==> src/rtl/alu_seq16_if.sv <==
// Request/result bundle for the multi-byte ALU sequencer.
// The master drives operands and start; the slave returns status, result and flags.
interface alu_seq16_if #(
  parameter int NBYTE = 2
);
  logic                 start;
  logic [1:0]           op;
  logic [8*NBYTE-1:0]   opa;
  logic [8*NBYTE-1:0]   opb;
  logic                 cin;
  logic                 busy;
  logic                 done;
  logic [8*NBYTE-1:0]   res;
  logic                 fcy;
  logic                 fz;
  logic                 fs;
  logic                 fv;

  modport master (
    output start, op, opa, opb, cin,
    input  busy, done, res, fcy, fz, fs, fv
  );

  modport slave (
    input  start, op, opa, opb, cin,
    output busy, done, res, fcy, fz, fs, fv
  );
endinterface

==> src/rtl/alu_seq16.sv <==
// Multi-byte ADD/ADC/SUB/SBB sequencer: one 8-bit ripple adder is reused
// LSB-first across NBYTE passes, carry chained through a register.
module add8b #(
  parameter int DATASIZE = 8
) (
  input  logic [DATASIZE-1:0] iA,
  input  logic [DATASIZE-1:0] iB,
  input  logic                iC,
  output logic [DATASIZE-1:0] oS,
  output logic [DATASIZE-1:0] oC
);
  logic c;

  // oC exposes every internal carry so the caller can form overflow from bits 7 and 6
  always_comb begin
    c  = iC;
    oS = '0;
    oC = '0;
    for (int i = 0; i < DATASIZE; i++) begin
      oS[i] = iA[i] ^ iB[i] ^ c;
      c     = (iA[i] & iB[i]) | (c & (iA[i] ^ iB[i]));
      oC[i] = c;
    end
  end
endmodule

module alu_seq16 #(
  parameter int NBYTE = 2,
  parameter int DSIZE = 8
) (
  input  logic         clk,
  input  logic         rstn,
  alu_seq16_if.slave   bus
);
  localparam int W = 8 * NBYTE;

  typedef enum logic [1:0] {IDLE, RUN, DONE} state_t;

  state_t             state_q;
  logic [W-1:0]       a_q;
  logic [W-1:0]       b_q;
  logic [W-1:0]       rsh_q;
  logic [W-1:0]       res_q;
  logic [1:0]         op_q;
  logic [2:0]         idx_q;
  logic               cy_q;
  logic               zacc_q;
  logic               busy_q;
  logic               done_q;
  logic               fcy_q;
  logic               fz_q;
  logic               fs_q;
  logic               fv_q;

  logic [DSIZE-1:0]   add_a;
  logic [DSIZE-1:0]   add_b;
  logic [DSIZE-1:0]   add_s;
  logic [DSIZE-1:0]   add_c;
  logic [W-1:0]       res_d;
  logic               zacc_d;
  logic               cy_init_d;
  logic               last_d;

  // Subtraction is a + ~b + carry, so the B byte is inverted for SUB/SBB
  always_comb begin
    add_a     = a_q[DSIZE-1:0];
    add_b     = op_q[1] ? ~b_q[DSIZE-1:0] : b_q[DSIZE-1:0];
    res_d     = {add_s, rsh_q[W-1:DSIZE]};
    zacc_d    = zacc_q & (add_s == '0);
    last_d    = (idx_q == 3'(NBYTE - 1));
    cy_init_d = 1'b0;
    case (bus.op)
      2'b00:   cy_init_d = 1'b0;
      2'b01:   cy_init_d = bus.cin;
      2'b10:   cy_init_d = 1'b1;
      2'b11:   cy_init_d = ~bus.cin;
      default: cy_init_d = 1'b0;
    endcase
  end

  add8b #(.DATASIZE(DSIZE)) u_add (
    .iA (add_a),
    .iB (add_b),
    .iC (cy_q),
    .oS (add_s),
    .oC (add_c)
  );

  always_ff @(posedge clk or negedge rstn) begin
    if (!rstn) begin
      state_q <= IDLE;
      a_q     <= '0;
      b_q     <= '0;
      rsh_q   <= '0;
      res_q   <= '0;
      op_q    <= '0;
      idx_q   <= '0;
      cy_q    <= 1'b0;
      zacc_q  <= 1'b0;
      busy_q  <= 1'b0;
      done_q  <= 1'b0;
      fcy_q   <= 1'b0;
      fz_q    <= 1'b0;
      fs_q    <= 1'b0;
      fv_q    <= 1'b0;
    end else begin
      case (state_q)
        IDLE, DONE: begin
          done_q <= 1'b0;
          if (bus.start) begin
            a_q     <= bus.opa;
            b_q     <= bus.opb;
            op_q    <= bus.op;
            idx_q   <= '0;
            cy_q    <= cy_init_d;
            zacc_q  <= 1'b1;
            busy_q  <= 1'b1;
            state_q <= RUN;
          end else begin
            state_q <= IDLE;
          end
        end
        RUN: begin
          a_q    <= {{DSIZE{1'b0}}, a_q[W-1:DSIZE]};
          b_q    <= {{DSIZE{1'b0}}, b_q[W-1:DSIZE]};
          rsh_q  <= res_d;
          cy_q   <= add_c[DSIZE-1];
          zacc_q <= zacc_d;
          idx_q  <= idx_q + 3'd1;
          // Final byte: result and all flags are published on the same edge
          if (last_d) begin
            busy_q  <= 1'b0;
            done_q  <= 1'b1;
            res_q   <= res_d;
            fcy_q   <= op_q[1] ? ~add_c[DSIZE-1] : add_c[DSIZE-1];
            fz_q    <= zacc_d;
            fs_q    <= add_s[DSIZE-1];
            fv_q    <= add_c[DSIZE-1] ^ add_c[DSIZE-2];
            state_q <= DONE;
          end
        end
        default: state_q <= IDLE;
      endcase
    end
  end

  assign bus.busy = busy_q;
  assign bus.done = done_q;
  assign bus.res  = res_q;
  assign bus.fcy  = fcy_q;
  assign bus.fz   = fz_q;
  assign bus.fs   = fs_q;
  assign bus.fv   = fv_q;
endmodule

==> src/flat_wrapper.sv <==
// flat-port wrapper written by rule: the top's interface ports become plain ports
module alu_seq16_flat 
#(
  parameter int NBYTE = 2,
  parameter int DSIZE = 8
)
  (clk, rstn, bus_start, bus_op, bus_opa, bus_opb, bus_cin, bus_busy, bus_done, bus_res, bus_fcy, bus_fz, bus_fs, bus_fv);
  alu_seq16_if #(.NBYTE(NBYTE)) bus_i ();
  input  logic clk;
  input  logic rstn;
  input wire logic [$bits(bus_i.start)-1:0] bus_start;
  input wire logic [$bits(bus_i.op)-1:0] bus_op;
  input wire logic [$bits(bus_i.opa)-1:0] bus_opa;
  input wire logic [$bits(bus_i.opb)-1:0] bus_opb;
  input wire logic [$bits(bus_i.cin)-1:0] bus_cin;
  output wire logic [$bits(bus_i.busy)-1:0] bus_busy;
  output wire logic [$bits(bus_i.done)-1:0] bus_done;
  output wire logic [$bits(bus_i.res)-1:0] bus_res;
  output wire logic [$bits(bus_i.fcy)-1:0] bus_fcy;
  output wire logic [$bits(bus_i.fz)-1:0] bus_fz;
  output wire logic [$bits(bus_i.fs)-1:0] bus_fs;
  output wire logic [$bits(bus_i.fv)-1:0] bus_fv;
  assign bus_i.start = bus_start;
  assign bus_i.op = bus_op;
  assign bus_i.opa = bus_opa;
  assign bus_i.opb = bus_opb;
  assign bus_i.cin = bus_cin;
  assign bus_busy = bus_i.busy;
  assign bus_done = bus_i.done;
  assign bus_res = bus_i.res;
  assign bus_fcy = bus_i.fcy;
  assign bus_fz = bus_i.fz;
  assign bus_fs = bus_i.fs;
  assign bus_fv = bus_i.fv;
  alu_seq16 #(.NBYTE(NBYTE), .DSIZE(DSIZE)) u_core (.clk(clk), .rstn(rstn), .bus(bus_i));
endmodule
==> config.mk <==
export PLATFORM = asap7
export DESIGN_NAME = alu_seq16_flat
export DESIGN_NICKNAME = d
export VERILOG_FILES = /design/src/rtl/alu_seq16_if.sv /design/src/rtl/alu_seq16.sv /design/src/flat_wrapper.sv
export SDC_FILE = /design/constraint.sdc
export NUM_CORES = 1
export LEC_CHECK = 0
export CAP_MARGIN = 20
export CORE_UTILIZATION = 55
export CORNER = BC
export CTS_CLUSTER_DIAMETER = 25
export DETAILED_ROUTE_END_ITERATION = 6
export DONT_BUFFER_PORTS = 1
export PLACE_DENSITY_LB_ADDON = 0.12
export SLEW_MARGIN = 15
export SYNTH_ARGS = -nofsm -noshare
export SYNTH_HDL_FRONTEND = slang
export SYNTH_SLANG_ARGS = --single-unit
==> constraint.sdc <==
# times in ps, capacitances in fF
create_clock -name clk -period 485 [get_ports clk]
set_clock_uncertainty 10 [all_clocks]
set_input_delay 48.5 -clock clk [delete_from_list [all_inputs] [get_ports clk]]
set_output_delay 48.5 -clock clk [all_outputs]
set_load 5 [all_outputs]
==> asap7_excerpts/config.mk <==
# Excerpt of asap7/config.mk
# The design's config.mk overrides what is set with ?=.
export DONT_USE_CELLS          = *x1p*_ASAP7* *xp*_ASAP7*
export DONT_USE_CELLS          += SDF* ICG*
export PLACE_DENSITY ?= 0.60
export MIN_ROUTING_LAYER       ?= M2
export MIN_CLK_ROUTING_LAYER   ?= M4
export MAX_ROUTING_LAYER       ?= M7
==> asap7_excerpts/tech.lef <==
# Excerpt of asap7/lef/asap7_tech_1x_201209.lef
LAYER M1
  TYPE ROUTING ;
  DIRECTION VERTICAL ;
  PITCH 0.036 ;
  WIDTH 0.018 ;
END M1
LAYER M2
  TYPE ROUTING ;
  DIRECTION HORIZONTAL ;
  WIDTH 0.018 ;
  PITCH 0.045 0.036 ;
END M2
LAYER M3
  TYPE ROUTING ;
  DIRECTION VERTICAL ;
  PITCH 0.036 ;
  WIDTH 0.018 ;
END M3
LAYER M4
  TYPE ROUTING ;
  DIRECTION HORIZONTAL ;
  PITCH 0.048 ;
  WIDTH 0.024 ;
END M4
LAYER M5
  TYPE ROUTING ;
  DIRECTION VERTICAL ;
  PITCH 0.048 ;
  WIDTH 0.024 ;
END M5
LAYER M6
  TYPE ROUTING ;
  DIRECTION HORIZONTAL ;
  PITCH 0.064 ;
  WIDTH 0.032 ;
END M6
LAYER M7
  TYPE ROUTING ;
  DIRECTION VERTICAL ;
  PITCH 0.064 ;
  WIDTH 0.032 ;
  TYPE ROUTING ;
  DIRECTION VERTICAL ;
END M7
# Excerpt of asap7/lef/asap7sc7p5t_28_R_1x_220121a.lef
SITE asap7sc7p5t
  CLASS CORE ;
  SIZE 0.054 BY 0.270 ;
END asap7sc7p5t
==> asap7_excerpts/setRC.tcl <==
# Excerpt of asap7/setRC.tcl
# Resistance in kohm and capacitance in fF, per um of wire. Final timing uses extracted values instead.
set_layer_rc -layer M2 -resistance 4.62311E-02 -capacitance 1.84542E-01
set_layer_rc -layer M3 -resistance 3.63251E-02 -capacitance 1.53955E-01
set_layer_rc -layer M4 -resistance 2.03083E-02 -capacitance 1.89434E-01
set_layer_rc -layer M5 -resistance 1.93005E-02 -capacitance 1.71593E-01
set_layer_rc -layer M6 -resistance 1.18619E-02 -capacitance 1.76146E-01
set_layer_rc -layer M7 -resistance 1.25311E-02 -capacitance 1.47030E-01
set_wire_rc -signal -resistance 3.23151E-02 -capacitance 1.73323E-01
set_wire_rc -clock -resistance 5.13971E-02 -capacitance 1.44549E-01
==> asap7_excerpts/cells.lib <==
/* Excerpt of the cell library that the flow read, with its values unchanged. Cells: for some kinds
   of gate, the type with the most instances after synthesis of the first run. It also covers part
   of the worst setup path after layout of the first run. Some of that path's arcs have their delay
   table, with only the index points near the path's slews and loads. Further tables are examples,
   with their first few index points only. All files have the units and conditions of the first.
   Other cells, attributes and tables are omitted. */
/* asap7/lib/NLDM/asap7sc7p5t_AO_RVT_FF_nldm_211120.lib.gz */
library (asap7sc7p5t_AO_RVT_FF_nldm_211120) {
  delay_model : table_lookup;
  capacitive_load_unit (1,ff);
  leakage_power_unit : "1pW";
  time_unit : "1ps";
  voltage_unit : "1V";
  input_threshold_pct_fall : 50;
  input_threshold_pct_rise : 50;
  nom_temperature : 0;
  nom_voltage : 0.77;
  output_threshold_pct_fall : 50;
  output_threshold_pct_rise : 50;
  slew_lower_threshold_pct_fall : 10;
  slew_lower_threshold_pct_rise : 10;
  slew_upper_threshold_pct_fall : 90;
  slew_upper_threshold_pct_rise : 90;
  operating_conditions (PVT_0P77V_0C) {
    process : 1;
    temperature : 0;
    voltage : 0.77;
  }
  cell (AO32x1_ASAP7_75t_R) {
    area : 0.11664;
    leakage_power () {
      value : 81.0493;
    }
    pin (Y) {
      direction : output;
      function : "(A1 * A2 * A3) + (B1 * B2)";
    }
    pin (A1) {
      direction : input;
      capacitance : 0.555933;
    }
    pin (A2) {
      direction : input;
      capacitance : 0.469737;
    }
    pin (A3) {
      direction : input;
      capacitance : 0.517448;
    }
    pin (B1) {
      direction : input;
      capacitance : 0.485909;
    }
    pin (B2) {
      direction : input;
      capacitance : 0.443089;
    }
  }
}
/* asap7/lib/NLDM/asap7sc7p5t_INVBUF_RVT_FF_nldm_220122.lib.gz */
library (asap7sc7p5t_INVBUF_RVT_FF_nldm_211120) {
  lu_table_template (delay_template_7x7_x1) {
    variable_1 : input_net_transition;
    variable_2 : total_output_net_capacitance;
  }
  cell (BUFx3_ASAP7_75t_R) {
    area : 0.08748;
    pin (Y) {
      direction : output;
      function : "A";
      timing () {
        related_pin : "A";
        timing_sense : positive_unate;
        timing_type : combinational;
        cell_rise (delay_template_7x7_x1) {
          index_1 ("20, 40, 80");
          index_2 ("5.76, 11.52");
          values ( \
            "20.3944, 25.6585", \
            "24.0605, 29.4169", \
            "28.8689, 34.2457" \
          );
        }
      }
    }
    pin (A) {
      direction : input;
      capacitance : 0.693513;
    }
  }
  cell (INVx1_ASAP7_75t_R) {
    area : 0.04374;
    leakage_power () {
      value : 32.6162;
    }
    pin (Y) {
      direction : output;
      function : "!A";
      timing () {
        related_pin : "A";
        timing_sense : negative_unate;
        timing_type : combinational;
        cell_fall (delay_template_7x7_x1) {
          index_1 ("20, 40");
          index_2 ("1.44, 2.88, 5.76");
          values ( \
            "10.1602, 14.3589, 21.2492", \
            "13.0167, 18.6943, 27.2499" \
          );
        }
      }
    }
    pin (A) {
      direction : input;
      capacitance : 0.683716;
    }
  }
}
/* asap7/lib/NLDM/asap7sc7p5t_SIMPLE_RVT_FF_nldm_211120.lib.gz */
library (asap7sc7p5t_SIMPLE_RVT_FF_nldm_250407) {
  lu_table_template (delay_template_7x7) {
    variable_1 : input_net_transition;
    variable_2 : total_output_net_capacitance;
  }
  cell (AND3x1_ASAP7_75t_R) {
    area : 0.08748;
    pin (Y) {
      direction : output;
      function : "(A * B * C)";
      timing () {
        related_pin : "C";
        timing_sense : positive_unate;
        timing_type : combinational;
        cell_rise (delay_template_7x7) {
          index_1 ("5, 10, 20, 40");
          index_2 ("0.72, 1.44");
          values ( \
            "17.1344, 19.7394", \
            "17.804, 20.4043", \
            "19.0026, 21.6116", \
            "20.7297, 23.4116" \
          );
        }
      }
    }
    pin (A) {
      direction : input;
      capacitance : 0.653322;
    }
    pin (B) {
      direction : input;
      capacitance : 0.612447;
    }
    pin (C) {
      direction : input;
      capacitance : 0.645417;
    }
  }
  cell (FAx1_ASAP7_75t_R) {
    area : 0.20412;
    pin (CON) {
      direction : output;
      function : "(!A * !B) + (!A * !CI) + (!B * !CI)";
    }
    pin (SN) {
      direction : output;
      function : "(A * B * !CI) + (A * !B * CI) + (!A * B * CI) + (!A * !B * !CI)";
      timing () {
        related_pin : "B";
        timing_sense : non_unate;
        timing_type : combinational;
        cell_fall (delay_template_7x7) {
          index_1 ("20, 40");
          index_2 ("0.72, 1.44, 2.88");
          values ( \
            "30.2927, 39.5261, 57.5141", \
            "35.8554, 45.5019, 63.7409" \
          );
        }
      }
    }
    pin (A) {
      direction : input;
      capacitance : 2.04328;
    }
    pin (B) {
      direction : input;
      capacitance : 2.24198;
    }
    pin (CI) {
      direction : input;
      capacitance : 1.65129;
    }
  }
}
/* asap7/lib/NLDM/asap7sc7p5t_SEQ_RVT_FF_nldm_220123.lib */
library (asap7sc7p5t_SEQ_RVT_FF_nldm_220123) {
  lu_table_template (delay_template_7x7) {
    variable_1 : input_net_transition;
    variable_2 : total_output_net_capacitance;
  }
  power_lut_template (passive_power_template_7x1) {
    variable_1 : input_transition_time;
  }
  cell (DFFASRHQNx1_ASAP7_75t_R) {
    area : 0.37908;
    leakage_power () {
      value : 190.671;
    }
    pin (QN) {
      direction : output;
      function : "IQN";
      timing () {
        related_pin : "CLK";
        timing_sense : non_unate;
        timing_type : rising_edge;
        cell_rise (delay_template_7x7) {
          index_1 ("20, 40");
          index_2 ("0.72, 1.44, 2.88");
          values ( \
            "41.1668, 44.7092, 50.5411", \
            "45.1073, 48.6359, 54.4694" \
          );
        }
      }
    }
    pin (CLK) {
      direction : input;
      capacitance : 0.503152;
      internal_power () {
        when : "(!D * !RESETN * !SETN * !QN)";
        rise_power (passive_power_template_7x1) {
          index_1 ("5, 10, 20");
          values ( \
            "0.3345, 0.32966, 0.324972" \
          );
        }
      }
    }
    pin (D) {
      direction : input;
      capacitance : 0.623429;
    }
    pin (RESETN) {
      direction : input;
      capacitance : 0.802909;
    }
    pin (SETN) {
      direction : input;
      capacitance : 1.16446;
    }
    ff (IQN,IQNN) {
      clear : "!SETN";
      clocked_on : "CLK";
      next_state : "!D";
      preset : "!RESETN";
    }
  }
}
---- The excerpt's cells in the synthesized netlist of the first run ----
instances and area
  cell                           count  area (µm²)
  DFFASRHQNx1                    69     26.157
  INVx1                          64     2.799
  AO32x1                         35     4.082
  FAx1                           8      1.633
  AND3x1                         7      0.612
  BUFx3                          2      0.175
  types not in the excerpt (19)  117    11.956
  all cells                      302    47.414

---- Slew, load and delay along the final worst setup path of the first run ----
With extracted wires. A load is pins plus wire; the timer also models wire resistance, so a delay can differ from the table's value at that load.
start of the path
  path type ............................... flip-flop to flip-flop
  clock arrival at the launching flip-flop .. 43.5 ps
arc by arc
  cell         arc      edge in and out  input wire delay (ps)  input slew (ps)  output load (fF)  arc delay (ps)  output arrival (ps)
  DFFASRHQNx1  CLK->QN  rise->rise       0.0                    21.3             1.84              46.5            90.1
  BUFx3        A->Y     rise->rise       0.0                    21.1             10.45             24.5            114.7
  XOR2x2       B->Y     rise->fall       0.6                    25.1             2.33              24.8            140.1
  FAx1         B->CON   fall->rise       0.1                    11.1             0.84              17.2            157.5
  INVx1        A->Y     rise->fall       0.1                    30.2             1.90              13.1            170.7
  FAx1         CI->CON  fall->rise       0.2                    16.8             1.00              18.5            189.3
  INVx1        A->Y     rise->fall       0.1                    28.5             1.75              12.4            201.8
  FAx1         CI->CON  fall->rise       0.1                    15.6             0.77              16.9            218.8
  INVx1        A->Y     rise->fall       0.0                    26.4             1.70              11.9            230.7
  FAx1         CI->CON  fall->rise       0.1                    14.8             0.79              16.7            247.6
  INVx1        A->Y     rise->fall       0.1                    26.3             1.78              12.1            259.7
  FAx1         CI->CON  fall->rise       0.1                    15.3             2.46              25.8            285.6
  FAx1         B->CON   rise->fall       0.2                    43.0             1.81              26.9            312.6
  INVx1        A->Y     fall->rise       0.1                    32.5             2.28              17.1            329.8
  FAx1         B->SN    rise->fall       0.1                    21.7             2.53              53.3            383.2
  NOR2x1       B->Y     fall->rise       0.2                    53.7             0.83              13.1            396.6
  AND4x1       C->Y     rise->rise       0.1                    17.0             1.37              25.5            422.2
  AND3x1       C->Y     rise->rise       0.0                    15.0             0.77              18.6            440.8
  AO21x1       B->Y     rise->rise       0.1                    9.8              0.77              11.9            452.8
at the end point
  data arrival time ....................... 452.8 ps
  data required time ...................... 507.3 ps
  slack ................................... 54.5 ps

==> metrics.txt, run 1 <==
# TYPE chip_impl_metric gauge
chip_impl_info{name="synth_most_common_cell",value="DFFASRHQNx1_ASAP7_75t_R"} 1
chip_impl_metric{name="cts_buffers",unit=""} 9
chip_impl_metric{name="synth_seq_area_share",unit="%"} 55.2
chip_impl_metric{name="place_ws",unit="ps"} 57.5
chip_impl_metric{name="async_s_r_ff_share_synth",unit="%"} 100
chip_impl_metric{name="timing_max_transition_violations_final",unit=""} 0
chip_impl_metric{name="die_height",unit="µm"} 11.3
chip_impl_metric{name="initial_utilization",unit="%"} 55.9
chip_impl_info{name="tritoncts",value="done"} 1
chip_impl_metric{name="routed-wl-m3",unit="µm"} 401
chip_impl_metric{name="cp_data_required_time",unit="ps"} 507
chip_impl_metric{name="globalplace.congestion",unit=""} 0.557
chip_impl_metric{name="report.final.setup_viol",unit=""} 0
chip_impl_metric{name="cts_clk_pin_slew_worst_paths",unit="ps"} 24
chip_impl_metric{name="post_route_cells_drive_above_1_share",unit="%"} 20.6
chip_impl_metric{name="first_global_vias",unit=""} 2779
chip_impl_metric{name="worst_pin_slew",unit="ps"} 236
chip_impl_info{name="startpoint_type",value="register"} 1
chip_impl_metric{name="vdd_ir_drop_max",unit="µV"} 5640
chip_impl_metric{name="area_delta_synth_final",unit="%"} 14.4
chip_impl_metric{name="post-route-period-util",unit="%"} 88.8
chip_impl_metric{name="aggregate_global_route_resource_usage",unit="%"} 8.52
chip_impl_metric{name="cts-htree-levels",unit=""} 3
chip_impl_info{name="outcome",value="finished, final reports clean"} 1
chip_impl_metric{name="drt.antenna.violating_nets",unit=""} 0
chip_impl_metric{name="routed_via_density",unit=""} 6.41
chip_impl_metric{name="dr.pass1.iters",unit=""} 3
chip_impl_metric{name="average_wire_per_standard_cell",unit="µm"} 1.79
chip_impl_metric{name="power.density",unit="nW/µm²"} 23000
chip_impl_metric{name="finalHoldViolCount",unit=""} 0
chip_impl_info{name="dominantRegCellSynth",value="DFFASRHQNx1_ASAP7_75t_R"} 1
chip_impl_metric{name="design.final.nets",unit=""} 436
chip_impl_metric{name="ff2ff_setup_slack",unit="ps"} 54
chip_impl_info{name="critPathLaunch",value="u_core.op_q[1]"} 1
chip_impl_info{name="timing.critical_path.to",value="u_core.bus.fz"} 1
chip_impl_metric{name="leakagePower",unit="µW"} 0.0232
chip_impl_metric{name="crit_path_max_fanout",unit=""} 9
chip_impl_metric{name="numPortBuffers",unit=""} 0
chip_impl_metric{name="synth_seq_cells",unit=""} 69
chip_impl_metric{name="post_synth_num_cell_types",unit=""} 25
chip_impl_metric{name="period_minus_slack",unit="ps"} 431
chip_impl_info{name="netlist.top_cell.by_area",value="DFFASRHQNx1_ASAP7_75t_R"} 1
chip_impl_metric{name="fin_tns_setup",unit="ps"} 0
chip_impl_metric{name="num_vias",unit=""} 2956
chip_impl_metric{name="syn_warnings",unit=""} 1
chip_impl_info{name="synth.cells.most_frequent",value="69 x DFFASRHQNx1_ASAP7_75t_R, 64 x INVx1_ASAP7_75t_R, 35 x AO32x1_ASAP7_75t_R, 31 x AO21x1_ASAP7_75t_R"} 1
chip_impl_metric{name="drt_iter0_drc",unit=""} 72
chip_impl_info{name="setup.worst_path.end_class",value="register"} 1
chip_impl_metric{name="postLayoutSetupSlackWorst",unit="ps"} 54.5
chip_impl_metric{name="synth_cells",unit=""} 302
chip_impl_metric{name="remaining_routing_drc_violations",unit=""} 0
chip_impl_metric{name="clock-sinks",unit=""} 69
chip_impl_metric{name="drv.max_cap_violation_count",unit=""} 0
chip_impl_info{name="cts-root-buf",value="BUFx2_ASAP7_75t_R"} 1
chip_impl_metric{name="ff2ff_path_depth",unit=""} 18
chip_impl_info{name="worstReg2RegEnd",value="u_core.bus.fz"} 1
chip_impl_info{name="netlist_top_cells_area",value="DFFASRHQNx1_ASAP7_75t_R 55%, AO32x1_ASAP7_75t_R 8.6%, INVx1_ASAP7_75t_R 5.9%"} 1
chip_impl_metric{name="grt_start_max_net_pins",unit=""} 70
chip_impl_metric{name="synth_area",unit="µm²"} 47.4
chip_impl_metric{name="post-synth-top-area-fraction",unit="%"} 55.2
chip_impl_metric{name="m4_wire_len",unit="µm"} 99
chip_impl_metric{name="cp_data_arrival_time",unit="ps"} 453
chip_impl_metric{name="ioPinCount",unit=""} 60
chip_impl_metric{name="cts.path.max_buffers",unit=""} 2
chip_impl_metric{name="detail_route.wirelength.m2",unit="µm"} 298
chip_impl_info{name="hold_class",value="primary input to register"} 1
chip_impl_info{name="rsz_0062_raised_after_global_routing",value="no"} 1
chip_impl_metric{name="fmax",unit="MHz"} 2320
chip_impl_metric{name="antenna_cells_inserted",unit=""} 0
chip_impl_metric{name="insertion_delay_of_the_later_clocked_pin_in_the_worst_skew_pair",unit="ps"} 46
chip_impl_metric{name="postSynthAreaPerCell",unit="µm²"} 0.157
chip_impl_info{name="top_routing_layer_used",value="M5"} 1
chip_impl_metric{name="fp-row-count",unit=""} 34
chip_impl_metric{name="fp.coreArea",unit="µm²"} 84.8
chip_impl_metric{name="dieWidth",unit="µm"} 11.3
chip_impl_metric{name="design.die.area",unit="µm²"} 127
chip_impl_metric{name="globalRoute.totalOverflow",unit=""} 0
chip_impl_metric{name="grt_pass1_wl",unit="mm"} 1.34
chip_impl_info{name="crit-reg2reg-launch",value="u_core.op_q[1]"} 1
chip_impl_metric{name="postRouteWirelength",unit="µm"} 824
chip_impl_info{name="criticalPathCategory",value="register to register"} 1
chip_impl_metric{name="report.power.total",unit="µW"} 1250
chip_impl_metric{name="relative_slew_margins",unit="%"} 26.2
chip_impl_metric{name="hpwlAfterDp",unit="µm"} 583
## sequential cells by signal, indices dropped and copies added (netlist names)
register and flops:
u_core.bus.fv 1, u_core.bus.fs 1, u_core.state_q 2, u_core.cy_q 1, u_core.zacc_q 1, u_core.bus.done 1, u_core.rsh_q 8, u_core.b_q 16
u_core.bus.fz 1, u_core.bus.fcy 1, u_core.idx_q 3, u_core.bus.res 15, u_core.bus.busy 1, u_core.op_q 1, u_core.a_q 16
## cell usage in the layout (no fill, tap or decap)
master                   netlist  final
OR2x6_ASAP7_75t_R              1      1
INVx8_ASAP7_75t_R              2      2
AND3x1_ASAP7_75t_R             7      7
NAND2x1_ASAP7_75t_R           14     14
BUFx3_ASAP7_75t_R              2      1
XNOR2x2_ASAP7_75t_R            6      6
OA21x2_ASAP7_75t_R            14     14
FAx1_ASAP7_75t_R               8      8
TIEHIx1_ASAP7_75t_R            1     69
AO21x1_ASAP7_75t_R            31     31
XOR2x2_ASAP7_75t_R             5      5
BUFx6f_ASAP7_75t_R             3      1
BUFx12_ASAP7_75t_R             0      2
BUFx8_ASAP7_75t_R              0      2
AND2x2_ASAP7_75t_R             7      7
BUFx2_ASAP7_75t_R             12     35
OR2x2_ASAP7_75t_R              2      2
NOR2x1_ASAP7_75t_R             6      6
AOI21x1_ASAP7_75t_R            6      6
NAND2x2_ASAP7_75t_R            2      2
AO32x1_ASAP7_75t_R            35     35
OA22x2_ASAP7_75t_R             1      1
DFFASRHQNx1_ASAP7_75t_R       69     69
OR3x1_ASAP7_75t_R              1      1
INVx1_ASAP7_75t_R             64     64
AND4x1_ASAP7_75t_R             2      2
## critical path, cell delays in order, from the launching register on
cell and delay, ps:
DFFASRHQNx1_ASAP7_75t_R 47, BUFx3_ASAP7_75t_R 25, XOR2x2_ASAP7_75t_R 25, FAx1_ASAP7_75t_R 17, INVx1_ASAP7_75t_R 13, FAx1_ASAP7_75t_R 19
INVx1_ASAP7_75t_R 12, FAx1_ASAP7_75t_R 17, INVx1_ASAP7_75t_R 12, FAx1_ASAP7_75t_R 17, INVx1_ASAP7_75t_R 12, FAx1_ASAP7_75t_R 26
FAx1_ASAP7_75t_R 27, INVx1_ASAP7_75t_R 17, FAx1_ASAP7_75t_R 53, NOR2x1_ASAP7_75t_R 13, AND4x1_ASAP7_75t_R 26, AND3x1_ASAP7_75t_R 19
AO21x1_ASAP7_75t_R 12
## logic make-up after synthesis
family	count (synthesis)	share of synthesized area [%]
AOI/OAI and AO/OA	87	19.1
adders and majority gates	8	3.44
DFF	69	55.2
xor gates and xnor gates	11	3.72
other	1	0.0923
and+or+nand+nor	42	8.24
buffers and inverters	84	10.2
## layout make-up
| cell class | count | area, µm² |
|---|---|---|
| fillers | 439 | 30.5 |
| flip-flops and latches | 69 | 26.2 |
| multi-input cells | 148 | 16.4 |
| inverters | 66 | 3.09 |
| tie cells | 69 | 3.02 |
| repair buffers | 27 | 2.06 |
| well taps | 68 | 1.98 |
| clock buffers | 14 | 1.55 |
## power breakdown
group | switching, µW | leakage [µW] | total, µW | internal [µW]
Combinational | 389 | 0.0141 | 685 | 296
Clock | 68.9 | 0.00120 | 142 | 73.3
Sequential | 69.1 | 0.00788 | 421 | 352
Total | 527 | 0.0232 | 1250 | 721
## repair_timing
item,4_1_cts,5_1_grt
endpoints found under the setup margin,0,0
hold buffers,23,2
setup buffers,0,0
gates resized for setup,0,0
hold endpoints to repair,86,2
## routing by layer
layer	GRT usage [%]	up-vias
M7	0	-
M6	0	0
M1	-	1084
M3	16.7	194
M5	2.65	0
M2	18.9	1646
M4	3.87	32
## through the flow
step	std cells	cell area, µm²	util [%]	hold WS [ps]
2_1_floorplan	370	50.4	-	21.6
3_3_place_gp	421	50.7	59.8	24.9
3_5_place_dp	422	50.9	60.0	23.6
4_1_cts	459	54.1	63.8	1.53
5_1_grt	461	54.2	64.0	0.186
6_report	461	54.2	64.0	3.02
## worst min-delay path by stage
stage | cells past startpoint | startpoint | slack [ps] | end
2_1_floorplan | 0 | rstn | 22 | u_core.a_q[0]
3_3_place_gp | 0 | rstn | 25 | u_core.bus.fv
3_5_place_dp | 0 | rstn | 24 | u_core.bus.res[7]
4_1_cts | 2 | bus_opb[4] | 2 | u_core.b_q[4]
5_1_grt | 2 | bus_opb[4] | 0.2 | u_core.b_q[4]
6_report | 2 | bus_opb[5] | 3 | u_core.b_q[5]
Note: power is estimated with default switching activity, not from simulation.
==> run 2, diff against run 1 <==
--- a/config.mk
+++ b/config.mk
@@ -6,12 +6,14 @@
 export NUM_CORES = 1
 export LEC_CHECK = 0
 export CAP_MARGIN = 20
-export CORE_UTILIZATION = 55
+export CELL_PAD_IN_SITES_DETAIL_PLACEMENT = 0
+export CELL_PAD_IN_SITES_GLOBAL_PLACEMENT = 1
+export CORE_UTILIZATION = 51
 export CORNER = BC
 export CTS_CLUSTER_DIAMETER = 25
 export DETAILED_ROUTE_END_ITERATION = 6
 export DONT_BUFFER_PORTS = 1
-export PLACE_DENSITY_LB_ADDON = 0.12
+export PLACE_DENSITY_LB_ADDON = 0.1
 export SLEW_MARGIN = 15
 export SYNTH_ARGS = -nofsm -noshare
 export SYNTH_HDL_FRONTEND = slang
==> metrics.txt, run 2 (synthesis gave the netlist of run 1 again) <==
# TYPE chip_impl_metric gauge
chip_impl_info{name="outcome",value="finished, final reports clean"} 1
chip_impl_metric{name="power.density",unit="nW/µm²"} 22800
chip_impl_metric{name="drt.antenna.violating_nets",unit=""} 0
chip_impl_metric{name="detail_route.wirelength.m2",unit="µm"} 318
chip_impl_metric{name="dr.pass1.iters",unit=""} 4
chip_impl_info{name="cts-root-buf",value="BUFx2_ASAP7_75t_R"} 1
chip_impl_metric{name="cts.path.max_buffers",unit=""} 2
chip_impl_metric{name="fmax",unit="MHz"} 2350
chip_impl_metric{name="antenna_cells_inserted",unit=""} 0
chip_impl_info{name="setup.worst_path.end_class",value="register"} 1
chip_impl_metric{name="worst_pin_slew",unit="ps"} 233
chip_impl_info{name="crit_path_cell_trace",value="BUFx3 > XOR2x2 > FAx1 > INVx1 > FAx1 > INVx1 > FAx1 > INVx1 > FAx1 > INVx1 > FAx1 > FAx1 > INVx1 > FAx1 > NOR2x1 > AND4x1 > AND3x1 > AO21x1"} 1
chip_impl_metric{name="aggregate_global_route_resource_usage",unit="%"} 7.88
chip_impl_metric{name="relative_slew_margins",unit="%"} 27.1
chip_impl_metric{name="leakagePower",unit="µW"} 0.0236
chip_impl_metric{name="ff2ff_path_depth",unit=""} 18
chip_impl_info{name="most-common-layout-cells",value="69 x DFFASRHQNx1_ASAP7_75t_R, 69 x TIEHIx1_ASAP7_75t_R, 64 x INVx1_ASAP7_75t_R"} 1
chip_impl_metric{name="fin_tns_setup",unit="ps"} 0
chip_impl_metric{name="power.switching",unit="µW"} 532
chip_impl_metric{name="cp_data_arrival_time",unit="ps"} 448
chip_impl_metric{name="relative_contribution_of_combinational_cells_to_total_power",unit="%"} 54.8
chip_impl_metric{name="report.power.total",unit="µW"} 1250
chip_impl_info{name="crit-reg2reg-launch",value="u_core.op_q[1]"} 1
chip_impl_metric{name="post_route_cells_drive_above_1_share",unit="%"} 22.6
chip_impl_metric{name="grt_pass1_wl",unit="mm"} 1.35
chip_impl_metric{name="relative_contribution_of_sequential_cells_to_total_power",unit="%"} 33.6
chip_impl_info{name="criticalPathCategory",value="register to register"} 1
chip_impl_info{name="startpoint_type",value="register"} 1
chip_impl_metric{name="vdd_ir_drop_max",unit="µV"} 4860
chip_impl_info{name="critical_path.most_common_cell",value="FAx1_ASAP7_75t_R"} 1
chip_impl_metric{name="netSwitchingFraction",unit="%"} 42.4
chip_impl_metric{name="ioPinCount",unit=""} 60
chip_impl_metric{name="average_wire_per_standard_cell",unit="µm"} 1.77
chip_impl_metric{name="p_int",unit="µW"} 722
chip_impl_metric{name="routed_via_density",unit=""} 6.31
chip_impl_metric{name="fp.coreArea",unit="µm²"} 90.8
chip_impl_metric{name="remaining_routing_drc_violations",unit=""} 0
chip_impl_metric{name="finalHoldViolCount",unit=""} 0
chip_impl_metric{name="hpwlAfterDp",unit="µm"} 578
chip_impl_metric{name="report.final.setup_viol",unit=""} 0
chip_impl_metric{name="m4_wire_len",unit="µm"} 83
chip_impl_metric{name="drv.max_cap_violation_count",unit=""} 0
chip_impl_metric{name="cp_data_required_time",unit="ps"} 507
chip_impl_metric{name="area_delta_synth_final",unit="%"} 16.0
chip_impl_metric{name="post-route-period-util",unit="%"} 87.8
chip_impl_metric{name="num_vias",unit=""} 2985
chip_impl_metric{name="routed-wl-m3",unit="µm"} 407
chip_impl_metric{name="whs_path_depth",unit=""} 2
chip_impl_info{name="tritoncts",value="done"} 1
chip_impl_metric{name="grt_start_max_net_pins",unit=""} 70
chip_impl_metric{name="fp-row-count",unit=""} 35
chip_impl_metric{name="critPathMaxStageDelay",unit="ps"} 52
chip_impl_metric{name="post_cts_resized",unit=""} 0
chip_impl_info{name="rsz_0062_raised_after_global_routing",value="no"} 1
chip_impl_metric{name="clock_power_share",unit="%"} 11.5
chip_impl_metric{name="clock-sinks",unit=""} 69
chip_impl_metric{name="dieWidth",unit="µm"} 11.6
chip_impl_metric{name="drt_iter0_drc",unit=""} 113
chip_impl_metric{name="postRouteWirelength",unit="µm"} 838
chip_impl_metric{name="cts-htree-levels",unit=""} 3
chip_impl_metric{name="numPortBuffers",unit=""} 0
chip_impl_metric{name="cts_clk_pin_slew_worst_paths",unit="ps"} 24
chip_impl_info{name="worstReg2RegEnd",value="u_core.bus.fz"} 1
chip_impl_info{name="critPathTopFamily",value="adder cells"} 1
chip_impl_metric{name="initial_utilization",unit="%"} 52.2
chip_impl_metric{name="period_minus_slack",unit="ps"} 426
chip_impl_metric{name="crit_path_max_fanout",unit=""} 9
chip_impl_metric{name="cts_buffers",unit=""} 9
chip_impl_info{name="crit_path_top_delay_cell",value="FAx1_ASAP7_75t_R"} 1
chip_impl_metric{name="die_height",unit="µm"} 11.6
chip_impl_metric{name="timing_max_transition_violations_final",unit=""} 0
chip_impl_info{name="timing.hold.worst.start",value="bus_opb[0]"} 1
chip_impl_metric{name="globalRoute.totalOverflow",unit=""} 0
chip_impl_metric{name="design.die.area",unit="µm²"} 136
chip_impl_metric{name="ff2ff_setup_slack",unit="ps"} 59
chip_impl_info{name="hold_class",value="primary input to register"} 1
chip_impl_metric{name="design.final.nets",unit=""} 444
chip_impl_metric{name="globalplace.congestion",unit=""} 0.536
chip_impl_metric{name="crit_buf_inv",unit=""} 6
chip_impl_info{name="timing.hold.worst_endpoint",value="u_core.b_q[0]"} 1
chip_impl_metric{name="first_global_vias",unit=""} 2685
chip_impl_metric{name="insertion_delay_of_the_later_clocked_pin_in_the_worst_skew_pair",unit="ps"} 47
==> run 2: worst reg2reg max path, delay by kind of cell (launching register included) <==
family,cells,stage delay (ps)
buf+inv,6,90
compound gates,1,12
fa+ha+maj,7,172
xor+xnor,1,26
flops,1,47
simple gates,3,58
==> run 2: metal layers <==
| metal | global-route usage, % | share of wire (%) | up-vias |
|---|---|---|---|
| M7 | 0 | 0 | - |
| M4 | 3.58 | 9.9 | 35 |
| M1 | - | - | 1103 |
| M5 | 2.82 | 3.5 | 0 |
| M6 | 0 | 0 | 0 |
| M3 | 15.7 | 49 | 183 |
| M2 | 16.8 | 38 | 1664 |
==> run 2: worst max-delay path by stage <==
stage,slack (ps),start,end,cells after the start
after detailed placement,62,u_core.op_q[1],u_core.bus.fz,18
after global routing,38,u_core.op_q[1],u_core.bus.fz,18
after floorplan,57,u_core.op_q[1],u_core.bus.fz,19
final,59,u_core.op_q[1],u_core.bus.fz,18
after global placement,69,u_core.op_q[1],u_core.bus.fz,18
after CTS,57,u_core.op_q[1],u_core.bus.fz,18
==> run 2: area by class of cell <==
cell class	instances	area [µm²]
Fill cell	508	35.8
Multi-Input combinational cell	148	16.4
Clock inverter	2	0.160
Inverter	66	3.09
Clock buffer	14	1.44
Tie cell	69	3.02
Tap cell	70	2.04
Sequential cell	69	26.2
Timing Repair Buffer	35	2.73
==> run 2: through the flow <==
stage	cells	util [%]	setup slack, ps	hold slack (ps)	area (µm²)
5_1_grt	473	60.6	38.3	0.457	55.0
2_1_floorplan	370	-	57.1	21.6	50.4
3_3_place_gp	423	55.9	68.8	22.8	50.8
3_5_place_dp	424	56.1	61.6	22.6	51.0
4_1_cts	463	59.8	57.2	0.205	54.3
6_report	473	60.6	59.4	3.12	55.0
==> run 2: timing repair <==
action / in CTS / in global routing
hold endpoints to repair: 86 / 10
hold buffers: 23 / 10
setup buffers: 0 / 0
==> run 2: power by group through the flow <==
stage               clock network, µW  logic [µW]  registers (µW)
global route                      152         722             428
CTS                               146         688             423
detailed placement                  0         673             429
finish                            144         687             422
floorplan                           0         660             401
global placement                    0         658             428
==> run 3, diff against run 2 <==
--- a/config.mk
+++ b/config.mk
@@ -5,7 +5,7 @@
 export SDC_FILE = /design/constraint.sdc
 export NUM_CORES = 1
 export LEC_CHECK = 0
-export CAP_MARGIN = 20
+export CAP_MARGIN = 30
 export CELL_PAD_IN_SITES_DETAIL_PLACEMENT = 0
 export CELL_PAD_IN_SITES_GLOBAL_PLACEMENT = 1
 export CORE_UTILIZATION = 51
@@ -13,7 +13,7 @@
 export CTS_CLUSTER_DIAMETER = 25
 export DETAILED_ROUTE_END_ITERATION = 6
 export DONT_BUFFER_PORTS = 1
-export PLACE_DENSITY_LB_ADDON = 0.1
+export PLACE_DENSITY = 0.81
 export SLEW_MARGIN = 15
 export SYNTH_ARGS = -nofsm -noshare
 export SYNTH_HDL_FRONTEND = slang
==> constraint.sdc (replaced) <==
# times in ps, capacitances in fF
create_clock -name clk -period 422 [get_ports clk]
set_clock_uncertainty 10 [all_clocks]
set_input_delay 42.2 -clock clk [delete_from_list [all_inputs] [get_ports clk]]
set_output_delay 42.2 -clock clk [all_outputs]
set_load 5 [all_outputs]
==> metrics.txt, run 3 (synthesis gave the netlist of run 1 again) <==
# TYPE chip_impl_metric gauge
chip_impl_metric{name="cts_clk_pin_slew_worst_paths",unit="ps"} 23
chip_impl_metric{name="place_ws",unit="ps"} -0.730
chip_impl_metric{name="worst_pin_slew",unit="ps"} 83.2
chip_impl_metric{name="fill_cells",unit=""} 494
chip_impl_info{name="most-common-layout-cells",value="69 x DFFASRHQNx1_ASAP7_75t_R, 69 x TIEHIx1_ASAP7_75t_R, 67 x BUFx2_ASAP7_75t_R"} 1
chip_impl_metric{name="report.final.setup_viol",unit=""} 0
chip_impl_metric{name="clock-sinks",unit=""} 69
chip_impl_metric{name="grt_use_m4",unit="%"} 3.25
chip_impl_metric{name="finalHoldViolCount",unit=""} 0
chip_impl_metric{name="postLayoutSetupSlackWorst",unit="ps"} 5.17
chip_impl_metric{name="grt_pass1_wl",unit="mm"} 1.43
chip_impl_metric{name="fin_util",unit="%"} 63.2
chip_impl_metric{name="postRouteWirelength",unit="µm"} 901
chip_impl_metric{name="insertion_delay_of_the_later_clocked_pin_in_the_worst_skew_pair",unit="ps"} 46
chip_impl_metric{name="ioPinCount",unit=""} 60
chip_impl_metric{name="design.die.area",unit="µm²"} 136
chip_impl_info{name="outcome",value="finished, final reports clean"} 1
chip_impl_metric{name="hpwlAfterDp",unit="µm"} 602
chip_impl_metric{name="fp-row-count",unit=""} 35
chip_impl_metric{name="seq_area",unit="µm²"} 26.2
chip_impl_metric{name="globalRoute.totalOverflow",unit=""} 0
chip_impl_metric{name="cp_data_required_time",unit="ps"} 444
chip_impl_metric{name="dr.pass1.iters",unit=""} 4
chip_impl_metric{name="globalplace.congestion",unit=""} 0.539
chip_impl_metric{name="timing_max_transition_violations_final",unit=""} 0
chip_impl_metric{name="multiInputGateArea",unit="µm²"} 16.4
chip_impl_metric{name="clock_power_share",unit="%"} 9.8
chip_impl_info{name="startpoint_type",value="register"} 1
chip_impl_metric{name="power.density",unit="nW/µm²"} 25800
chip_impl_info{name="global_route.peak_usage_layer",value="M2"} 1
chip_impl_metric{name="cts.path.max_buffers",unit=""} 2
chip_impl_metric{name="area_delta_synth_final",unit="%"} 21.1
chip_impl_metric{name="leakagePower",unit="µW"} 0.0254
chip_impl_metric{name="cts_buffers",unit=""} 9
chip_impl_info{name="cts-root-buf",value="BUFx2_ASAP7_75t_R"} 1
chip_impl_metric{name="crit_path_max_fanout",unit=""} 3
chip_impl_metric{name="antenna_cells_inserted",unit=""} 0
chip_impl_info{name="crit_path_cell_trace",value="XNOR2x2 > FAx1 > FAx1 > INVx1 > FAx1 > INVx1 > FAx1 > INVx1 > FAx1 > INVx1 > FAx1 > FAx1 > INVx1 > FAx1 > BUFx3 > NOR2x1 > AND4x1 > AND3x1 > AO21x1"} 1
chip_impl_metric{name="relative_contribution_of_sequential_cells_to_total_power",unit="%"} 31.4
chip_impl_metric{name="drt.antenna.violating_nets",unit=""} 0
chip_impl_metric{name="power.switching",unit="µW"} 633
chip_impl_metric{name="hold_slack",unit="ps"} 3.52
chip_impl_metric{name="design.final.nets",unit=""} 473
chip_impl_metric{name="initial_utilization",unit="%"} 52.2
chip_impl_info{name="crit_path_top_delay_cell",value="DFFASRHQNx1_ASAP7_75t_R"} 1
chip_impl_metric{name="average_wire_per_standard_cell",unit="µm"} 1.79
chip_impl_info{name="criticalPathCategory",value="register to register"} 1
chip_impl_metric{name="die_height",unit="µm"} 11.6
chip_impl_metric{name="relative_contribution_of_combinational_cells_to_total_power",unit="%"} 58.8
chip_impl_metric{name="num_vias",unit=""} 3223
chip_impl_info{name="critical_path.most_common_cell",value="FAx1_ASAP7_75t_R"} 1
chip_impl_metric{name="p_int",unit="µW"} 851
chip_impl_metric{name="relative_slew_margins",unit="%"} 74.0
chip_impl_metric{name="period_minus_slack",unit="ps"} 417
chip_impl_metric{name="fmax",unit="MHz"} 2400
chip_impl_info{name="tritoncts",value="done"} 1
chip_impl_metric{name="numPortBuffers",unit=""} 0
chip_impl_metric{name="cp_data_arrival_time",unit="ps"} 439
chip_impl_metric{name="vdd_ir_drop_max",unit="µV"} 6500
chip_impl_metric{name="routed_via_density",unit=""} 6.42
chip_impl_metric{name="drv.max_cap_violation_count",unit=""} 0
chip_impl_info{name="rsz_0062_raised_after_global_routing",value="yes"} 1
chip_impl_metric{name="globalRoutem3Util",unit="%"} 16.5
chip_impl_metric{name="critPathMaxStageDelay",unit="ps"} 49
chip_impl_metric{name="drt_iter0_drc",unit=""} 100
chip_impl_metric{name="fp.coreArea",unit="µm²"} 90.8
chip_impl_info{name="hold_class",value="primary input to register"} 1
chip_impl_info{name="setup.worst_path.end_class",value="register"} 1
chip_impl_metric{name="remaining_routing_drc_violations",unit=""} 0
chip_impl_metric{name="post_route_cells_drive_above_1_share",unit="%"} 27.8
chip_impl_metric{name="cts-htree-levels",unit=""} 3
chip_impl_metric{name="globalRoutem2Util",unit="%"} 18.1
chip_impl_metric{name="dieWidth",unit="µm"} 11.6
chip_impl_metric{name="netSwitchingFraction",unit="%"} 42.6
chip_impl_metric{name="post-route-period-util",unit="%"} 98.8
chip_impl_metric{name="grt_start_max_net_pins",unit=""} 70
chip_impl_metric{name="aggregate_global_route_resource_usage",unit="%"} 8.32
chip_impl_metric{name="first_global_vias",unit=""} 3046
[run 3: per-layer routing]
metal  up-vias  wire length [µm]
M7           -                 0
M6           0                 0
M5           0                35
M4          40               102
M3         224               438
M2        1799               325
M1        1160                 -
[run 3: timing repair]
item,in CTS,in global routing
setup buffers,3,0
setup endpoints to repair,1,2
hold buffers,50,5
gates resized for setup,0,1
endpoints found under the hold margin,102,8
pin swaps,2,1
[run 3: area by class of cell]
type                            instances  share of cell area, %
Clock inverter                          3                  0.406
Multi-Input combinational cell        148                   28.5
Inverter                               66                   5.38
Sequential cell                        69                   45.5
Tie cell                               69                   5.26
Clock buffer                           13                   1.93
Timing Repair Buffer                   64                   9.42
Tap cell                               70                   3.55
[run 3: stage by stage]
| stage | total power [µW] | setup TNS, ps | area, µm² | std cells |
|---|---|---|---|---|
| after global routing | 1540 | -12.5 | 57.4 | 502 |
| after floorplan | 1220 | 0 | 50.4 | 370 |
| after global placement | 1250 | 0 | 50.9 | 425 |
| after CTS | 1480 | 0 | 56.4 | 495 |
| final | 1480 | 0 | 57.4 | 502 |
| after detailed placement | 1270 | -0.730 | 51.1 | 426 |
[run 3: worst paths after layout]
| path | startpoint | to | slack, ps | cells past startpoint |
|---|---|---|---|---|
| worst min-delay path | bus_start | u_core.cy_q | 4 | 2 |
| worst max-delay path | u_core.op_q[1] | u_core.bus.fz | 5 | 19 |
| max in group asynchronous | rstn | u_core.b_q[8] | 348 | 4 |
| worst min register to register | u_core.rsh_q[9] | u_core.rsh_q[9] | 31 | 1 |
| worst max register to register | u_core.op_q[1] | u_core.bus.fz | 5 | 19 |
| min in group asynchronous | rstn | u_core.bus.res[6] | 4 | 3 |
[run 3: critical path: cells and delay by family, from the launching register on]
family          cells  cell delay [ps]
flops               1               49
fa+ha+maj           8              169
simple gates        3               51
buf+inv             6               82
xor+xnor            1               29
compound gates      1               13
[run 3: power groups by stage]
stage	clock network (µW)	registers [µW]	logic (µW)
after floorplan	0	461	759
after global placement	0	472	782
after detailed placement	0	475	796
after CTS	144	467	868
after global routing	153	472	911
final	145	466	872
